==> config.mk <==
export PLATFORM = ihp-sg13g2
export DESIGN_NAME = fetch_sequencer
export DESIGN_NICKNAME = d
export VERILOG_FILES = /design/src/rtl/fetch_pkg.sv /design/src/rtl/fetch_fifo.sv /design/src/rtl/fetch_sequencer.sv
export SDC_FILE = /design/constraint.sdc
export NUM_CORES = 1
export LEC_CHECK = 0
export ABC_AREA = 1
export BUFFER_PORTS_ARGS = -buffer_cell sg13g2_buf_1
export CAP_MARGIN = 20
export CORE_MARGIN = 20
export CORE_UTILIZATION = 51
export CTS_BUF_LIST = sg13g2_buf_4
export CTS_CLUSTER_DIAMETER = 30
export DETAILED_ROUTE_END_ITERATION = 10
export PLACE_DENSITY = 0.84
export SKIP_CTS_REPAIR_TIMING = 1
export SLEW_MARGIN = 20
export SYNTH_ARGS = -nofsm -noshare
export SYNTH_HDL_FRONTEND = slang
export SYNTH_SLANG_ARGS = --single-unit
==> constraint.sdc <==
create_clock -name clk -period 1.85 [get_ports clk]
set_input_delay 0 -clock clk [delete_from_list [all_inputs] [get_ports clk]]
set_output_delay 0 -clock clk [all_outputs]
set_load 0.01 [all_outputs]
==> src/rtl/fetch_pkg.sv <==
// Shared definitions for the instruction fetch front end: the canonical
// fetch-entry layout, the NOP used for faulted fetches, the default reset
// vector and a PC alignment helper.
package fetch_pkg;

  localparam int FETCH_XLEN = 32;

  // addi x0, x0, 0 -- substituted for instructions fetched out of range.
  localparam logic [FETCH_XLEN-1:0] NOP_INST = 32'h0000_0013;

  localparam logic [FETCH_XLEN-1:0] DEFAULT_RESET_VECTOR = 32'h0000_0000;

  // One buffered fetch result as seen by decode.
  typedef struct packed {
    logic [FETCH_XLEN-1:0] pc;
    logic [FETCH_XLEN-1:0] inst;
    logic                  fault;
  } fetch_entry_t;

  // Instructions are word aligned; the two low address bits never reach memory.
  function automatic logic [FETCH_XLEN-1:0] align_pc(input logic [FETCH_XLEN-1:0] pc);
    return {pc[FETCH_XLEN-1:2], 2'b00};
  endfunction

endpackage

==> src/rtl/fetch_fifo.sv <==
// Small synchronous FIFO for the fetch buffer. Push and pop may happen in
// the same cycle even when full; flush empties the buffer and wins over both.
module fetch_fifo #(
  parameter int WIDTH = 65,
  parameter int DEPTH = 2
) (
  input  logic                   clk,
  input  logic                   reset,
  input  logic                   push,
  input  logic                   pop,
  input  logic                   flush,
  input  logic [WIDTH-1:0]       wr_data,
  output logic [WIDTH-1:0]       rd_data,
  output logic [$clog2(DEPTH):0] count,
  output logic                   full,
  output logic                   empty
);

  localparam int PTR_W = $clog2(DEPTH);
  localparam int CNT_W = PTR_W + 1;

  logic [WIDTH-1:0] mem [DEPTH];
  logic [PTR_W-1:0] wr_ptr;
  logic [PTR_W-1:0] rd_ptr;
  logic             do_push;
  logic             do_pop;

  assign empty   = (count == '0);
  assign full    = (count == CNT_W'(DEPTH));
  assign do_pop  = pop && !empty;
  // A full buffer can still take a push when the head leaves in the same cycle.
  assign do_push = push && (!full || do_pop);
  assign rd_data = mem[rd_ptr];

  // Pointer, occupancy and storage update; DEPTH is a power of two so the
  // pointers wrap naturally.
  always_ff @(posedge clk) begin
    if (reset) begin
      wr_ptr <= '0;
      rd_ptr <= '0;
      count  <= '0;
      for (int i = 0; i < DEPTH; i++) begin
        mem[i] <= '0;
      end
    end else if (flush) begin
      wr_ptr <= '0;
      rd_ptr <= '0;
      count  <= '0;
    end else begin
      if (do_push) begin
        mem[wr_ptr] <= wr_data;
        wr_ptr      <= wr_ptr + PTR_W'(1);
      end
      if (do_pop) begin
        rd_ptr <= rd_ptr + PTR_W'(1);
      end
      count <= count + CNT_W'(do_push) - CNT_W'(do_pop);
    end
  end

endmodule

==> src/rtl/fetch_sequencer.sv <==
// Instruction fetch sequencer: owns the PC, drives the combinational
// instruction memory, buffers {pc, inst} pairs for decode and handles
// redirects by flushing and reloading the PC.
// Optional build macro FETCH_RANGE_CHECK_EN adds out_fault: fetching from a
// PC above the backed memory range yields a faulted NOP and stalls fetch
// until the next redirect or reset.
module fetch_sequencer
  import fetch_pkg::*;
#(
  parameter int              XLEN         = FETCH_XLEN,
  parameter logic [XLEN-1:0] RESET_VECTOR = XLEN'(DEFAULT_RESET_VECTOR),
  parameter int              IMEM_AW      = 12,
  parameter int              FIFO_DEPTH   = 2
) (
  input  logic            clk,
  input  logic            reset,
  input  logic            fetch_en,
  output logic [XLEN-1:0] imem_addr,
  input  logic [XLEN-1:0] imem_inst,
  input  logic            redirect_valid,
  input  logic [XLEN-1:0] redirect_pc,
  output logic            out_valid,
  input  logic            out_ready,
  output logic [XLEN-1:0] out_pc,
  output logic [XLEN-1:0] out_inst
`ifdef FETCH_RANGE_CHECK_EN
  ,
  output logic            out_fault
`endif
);

  localparam int CNT_W = $clog2(FIFO_DEPTH) + 1;
`ifdef FETCH_RANGE_CHECK_EN
  localparam int ENTRY_W = 2 * XLEN + 1;
`else
  localparam int ENTRY_W = 2 * XLEN;
`endif

  if (IMEM_AW < 3 || IMEM_AW >= XLEN) begin : g_bad_imem_aw
    $error("fetch_sequencer: IMEM_AW must lie in [3, XLEN-1]");
  end
  if (FIFO_DEPTH < 2 || (FIFO_DEPTH & (FIFO_DEPTH - 1)) != 0) begin : g_bad_depth
    $error("fetch_sequencer: FIFO_DEPTH must be a power of two, at least 2");
  end

  logic [XLEN-1:0]    pc;
  logic               stalled;
  logic [XLEN-1:0]    redirect_target;
  logic [XLEN-1:0]    push_inst;
  logic               range_fault;
  logic               deq;
  logic               enq;
  logic               fifo_full;
  logic               fifo_empty;
  logic [CNT_W-1:0]   fifo_count;
  logic [ENTRY_W-1:0] push_data;
  logic [ENTRY_W-1:0] head_data;

  if (XLEN == FETCH_XLEN) begin : g_align_pkg
    assign redirect_target = align_pc(redirect_pc);
  end else begin : g_align_generic
    assign redirect_target = {redirect_pc[XLEN-1:2], 2'b00};
  end

`ifdef FETCH_RANGE_CHECK_EN
  assign range_fault = (pc[XLEN-1:IMEM_AW] != '0);
`else
  assign range_fault = 1'b0;
`endif

  assign push_inst = range_fault ? XLEN'(NOP_INST) : imem_inst;

  // A redirect discards any handshake presented in the same cycle.
  assign deq = !fifo_empty && out_ready && !redirect_valid;
  assign enq = fetch_en && !redirect_valid && !stalled && (!fifo_full || deq);

`ifdef FETCH_RANGE_CHECK_EN
  assign push_data = {pc, push_inst, range_fault};
  assign out_fault = head_data[0];
  assign out_pc    = head_data[ENTRY_W-1 -: XLEN];
  assign out_inst  = head_data[XLEN:1];
`else
  assign push_data = {pc, push_inst};
  assign out_pc    = head_data[ENTRY_W-1 -: XLEN];
  assign out_inst  = head_data[XLEN-1:0];
`endif

  assign out_valid = (fifo_count != '0);
  assign imem_addr = pc;

  // PC and fault-stall state: reset beats redirect, redirect beats fetch.
  always_ff @(posedge clk) begin
    if (reset) begin
      pc      <= {RESET_VECTOR[XLEN-1:2], 2'b00};
      stalled <= 1'b0;
    end else if (redirect_valid) begin
      pc      <= redirect_target;
      stalled <= 1'b0;
    end else if (enq) begin
      pc      <= pc + XLEN'(4);
      stalled <= range_fault;
    end
  end

  fetch_fifo #(
    .WIDTH (ENTRY_W),
    .DEPTH (FIFO_DEPTH)
  ) u_fifo (
    .clk     (clk),
    .reset   (reset),
    .push    (enq),
    .pop     (deq),
    .flush   (redirect_valid),
    .wr_data (push_data),
    .rd_data (head_data),
    .count   (fifo_count),
    .full    (fifo_full),
    .empty   (fifo_empty)
  );

endmodule

; Word level (Yosys, flattened, before mapping)
; Memories as Yosys holds them, arrays and structs flattened. A register that Yosys moved wholly into a read port is not among the register bits.
; Cells that the tools add are included.
[totals]
memories = 1
in_bits = 69
register_bits = 36
latchBits = 0
ram_bits = 128
rom_bits = 0
[classes]
n_addsub = 5
div_mod_pow = 0
shifts = 0
magnitude_cmp = 0
n_reduce_logical = 16
mux = 13
n_bitwise = 0
eq_ne = 1
mul = 0
[mem_list]
columns = name, depth, word_bits, rd, rd_ports_with_merged_regs, write_ports, line_no
row1 = u_fifo.mem, 2, 64, 1, 1, 2, fetch_fifo.sv:22  ; logic [WIDTH-1:0] mem [DEPTH];
[ops]
columns = cell, n
row1 = 32-bit two-way mux, 2
row2 = 64-bit two-way mux, 1
row3 = 64-bit OR reduction, 1
row4 = 32-bit by 3-bit adder with 32-bit output (second input constant), 1
row5 = 1-bit two-way mux, 10
row6 = 1-bit logical AND, 6
row7 = 2-bit nonzero test, 2
row8 = 1-bit zero test, 3
row9 = 1-bit adder (second input constant), 2
row10 = 2-bit by 1-bit adder with 2-bit output, 1
row11 = 2-bit equality test (second input constant), 1
row12 = 2-bit zero test, 1
row13 = 1-bit logical OR, 2
row14 = 2-bit OR reduction, 1
row15 = 2-bit by 1-bit subtractor with 2-bit output, 1

; Longest topological paths before layout
[depth]
depth_word = 13
depth_mapped = 17

; Modules after synthesis
; Synthesis repeated with hierarchy kept, for this count alone.
[unflattened]
hier_cells = 821
hier_area_um2 = 14764.6
[by_module_without_submodules]
columns = module, instances, cells_per_inst, area_each_um2, seq_area_each_um2
row1 = fetch_fifo, 1, 594, 11534.1, 6515.5
row2 = fetch_sequencer, 1, 227, 3230.4, 1469.7

; Worst setup path after synthesis
; OpenSTA, ideal clock, no wires.
[synth_path]
path_kind = flip-flop to flip-flop
start = register pc[2], in the netlist imem_addr[2]
end = register pc[27], in the netlist imem_addr[27]
t_arrival_ns = 1.764
setup_slack_ns = -0.035
setup_ns = 0.121
t_required_ns = 1.729
path_buffers = 2
path_stages_with_launch = 17
synth_period_minus_slack_ns = 1.885
cell_sequence = dfrbpq_1 > buf_16 > nand2_2 > nor3_2 > nand4_1 > nor3_2 > nand4_1 > nor3_2 > nand3_1 > nor3_2 > nand3_1 > buf_4 > nor3_2 > nand2_2 > nand2_2 > nand3_1 > a21oi_2
[synth_via]
elab_chain_cells = 3
[synth_rtl]
columns = item, line_no
row1 = from (decl), fetch_sequencer.sv:46  ; logic [XLEN-1:0] pc;
row2 = from (signal assigned), fetch_sequencer.sv:94  ; pc <= {RESET_VECTOR[XLEN-1:2], 2'b00};
row3 = from (signal assigned), fetch_sequencer.sv:97  ; pc <= redirect_target;
row4 = from (signal assigned), fetch_sequencer.sv:100  ; pc <= pc + XLEN'(4);
row5 = 32-bit by 3-bit adder with 32-bit output, fetch_sequencer.sv:100
row6 = 32-bit two-way mux, fetch_sequencer.sv:99  ; end else if (enq) begin
row7 = 32-bit two-way mux, fetch_sequencer.sv:96  ; end else if (redirect_valid) begin
; Every way passes these cells. The select of a mux whose other input is x is not followed.
; A chain may end at the register's enable or synchronous reset.

; Worst setup path after layout
[layout_path]
start = register pc[2], in the netlist imem_addr[2]
end = register pc[29], in the netlist imem_addr[29]
; The elaborated chain is that of the path after synthesis.

==> results.json <==
{
  "std_cell_rows": 43,
  "clkTransAtPathRegs_ns": 0.04,
  "postSynthCellCount": 924,
  "layout-drive-gt1-share": 0.0724,
  "holdCritStartpoint": "redirect_valid",
  "slew_violations": 0,
  "coreArea_um2": 26800,
  "reg2reg_from": "imem_addr[2]$_SDFFE_PP0P_",
  "start_util": 0.522,
  "grt_setup_unrepaired": "true",
  "die_y_um": 206,
  "ys_seq_area_frac": 0.556,
  "drt-wirelength-per-cell_um": 23.2,
  "port-buffer-count": 159,
  "hpwl_mm": 24.2,
  "antenna_found_initial": 0,
  "grt_pass1_wl_mm": 47.2,
  "startpoint": "imem_addr[2]$_SDFFE_PP0P_",
  "grt_pass1_vias": 7214,
  "die-area_um2": 42300,
  "fin_worst_skew_ns": 0.0100,
  "vias": 7609,
  "clock_latency_ns": 0.39,
  "numCtsBuffers": 49,
  "utilization": 0.693,
  "hold_path.class": "in2reg",
  "fanout_violations": 1,
  "yosys_register_bits": 159,
  "cts.sinks": 159,
  "tns_ns": -0.658,
  "peakVddDrop_v": 0.00627,
  "viasPerCell": 5.35,
  "routed_wl_mm": 33.0,
  "violations": "fanout limit, setup timing",
  "power_density_nw_per_um2": 386,
  "cap_viol_max_count": 0,
  "area_growth_pct": 32.9,
  "htreeDepth": 5,
  "dr.pass1.iters": 5,
  "end_kind": "flop",
  "cp-start-kind": "flop",
  "power_mw": 7.18,
  "path_max_fanout": 2,
  "clock_path_buffers": 3,
  "tightest_slew_ns": 0.394,
  "yosysWarnings": 1,
  "synth.cell_area_um2": 14000,
  "fin_ws_ns": -0.171,
  "die_x_um": 206,
  "n_tap_cell": 0,
  "drc_errors": 0,
  "critical_path_class": "reg2reg",
  "whs_ns": 0.0253,
  "root_buffer": "buf_4",
  "num_antenna_cells": 0,
  "cp_data_arrival_time_ns": 2.28,
  "fin_crit_sh": 1.09,
  "relSlewSlack": 0.843,
  "synth_area_per_cell_um2": 15.2,
  "overflow": 0,
  "cts_tree": "built",
  "required_ns": 2.11,
  "p_leak_nw": 623,
  "drt_iter0_markers": 409,
  "gp_congestion": 0.544,
  "period_needed_ns": 2.02,
  "grt_max_degree": 17,
  "ant_nets": 0,
  "ioPinCount": 166,
  "hold_violations": 0,
  "setup_viol": 9,
  "preCtsSetupSlack_ns": -0.0317,
  "final_nets": 1492,
  "grtUsageTotal": 0.0963,
  "fmax_mhz": 495,
  "status": "complete, but fails checks",
  "ys_types": 29
}
-- cell usage after synthesis --
cell type | n | area (um^2)
nor2b_1 | 1 | 9.07
a22oi_1 | 28 | 304
nand2_1 | 224 | 1630
buf_16 | 1 | 45.4
and3_1 | 1 | 12.7
o21ai_1 | 190 | 1720
a21oi_2 | 2 | 29.0
nor4_1 | 1 | 10.9
nor2_2 | 1 | 10.9
nand2_2 | 4 | 43.5
nor3_1 | 8 | 72.6
tielo | 1 | 7.26
nor3_2 | 8 | 131
and2_1 | 1 | 9.07
buf_1 | 55 | 399
dfrbpq_1 | 159 | 7790
nand3b_1 | 1 | 12.7
a221oi_1 | 2 | 29.0
nand4_1 | 7 | 76.2
inv_1 | 143 | 778
inv_2 | 1 | 7.26
xnor2_1 | 7 | 102
tiehi | 1 | 7.26
buf_8 | 5 | 118
a21o_1 | 1 | 12.7
nor2_1 | 12 | 87.1
nand3_1 | 27 | 245
a21oi_1 | 30 | 272
buf_4 | 2 | 29.0
-- per-stage QoR --
step           instance area (um^2)  instances
5_1_grt                       18600       1423
6_report                      18600       1423
2_1_floorplan                 15200       1085
4_1_cts                       17400       1342
3_3_place_gp                  16600       1291
3_5_place_dp                  16600       1291
-- cells by family (layout without fill, tap and decap cells) --
group                     count (synthesis)  in the layout  synth area share
and+or+nand+nor                         296            296             0.168
DFF                                     159            159             0.556
other                                     2            163           0.00104
AOI/OAI and AO/OA                       253            253             0.169
xor gates and xnor gates                  7              7           0.00726
buffers and inverters                   207            545            0.0984
-- worst max-delay path, cell delays in order (launching register included) --
cell	delay (ns)
dfrbpq_2	0.20
nand2_2	0.05
nor3_2	0.11
nand4_1	0.17
nor3_2	0.13
nand4_1	0.17
nor3_2	0.14
buf_2	0.11
nand4_1	0.15
nor3_2	0.15
nand4_1	0.17
buf_1	0.12
nor3_2	0.08
nor2_2	0.05
nand2_2	0.04
a21oi_2	0.04
-- cells in the final DEF, fill, tap and decap left out, types with 4 or more instances in the layout --
cell type / netlist / routed
a21oi_1: 30 / 30
a22oi_1: 28 / 28
buf_1: 55 / 261
buf_2: 0 / 15
buf_4: 2 / 54
dfrbpq_1: 159 / 157
dlygate4sd3_1: 0 / 66
inv_1: 143 / 143
nand2_1: 224 / 220
nand2_2: 4 / 8
nand3_1: 27 / 27
nand4_1: 7 / 7
nor2_1: 12 / 9
nor2_2: 1 / 4
nor3_1: 8 / 4
nor3_2: 8 / 12
o21ai_1: 190 / 190
tiehi: 1 / 159
tielo: 1 / 4
xnor2_1: 7 / 7
-- layout make-up --
type,instances,area [um^2]
clock buffer,49,711
multi-input combinational,556,4870
clock inverter,2,10.9
timing repair buffer,350,3250
fill,1265,8230
tie,163,1180
sequential,159,7790
inverter,144,789
-- final timing paths --
path | endpoint | slack, ns | cells past startpoint
setup reg to reg | imem_addr[29]$_SDFFE_PP0P_ | -0.17 | 15
setup / recovery | imem_addr[29]$_SDFFE_PP0P_ | -0.17 | 15
hold / removal | imem_addr[31]$_SDFFE_PP0P_ | 0.03 | 4
hold reg to reg | u_fifo.mem[1][27]$_SDFFCE_PN0P_ | 0.29 | 2
-- flip-flops by register name, indices dropped and copies added (netlist names), named ones only --
name / count
u_fifo.rd_ptr: 1
u_fifo.count: 2
imem_addr: 30
u_fifo.mem: 124
u_fifo.wr_ptr: 1
-- metal layers --
layer,routed length [um],track usage,vias up
Metal3,14100,0.155,230
Metal4,1220,0,0
Metal5,0,0,-
Metal2,17700,0.239,3434
Metal1,-,-,3945
-- power breakdown --
| group | internal (mW) | total (mW) | switching [mW] |
|---|---|---|---|
| Sequential | 4.77 | 4.81 | 0.0466 |
| Combinational | 0.218 | 0.536 | 0.317 |
| Clock | 0.970 | 1.83 | 0.862 |
No activity file was read; power rests on OpenSTA's default activity.
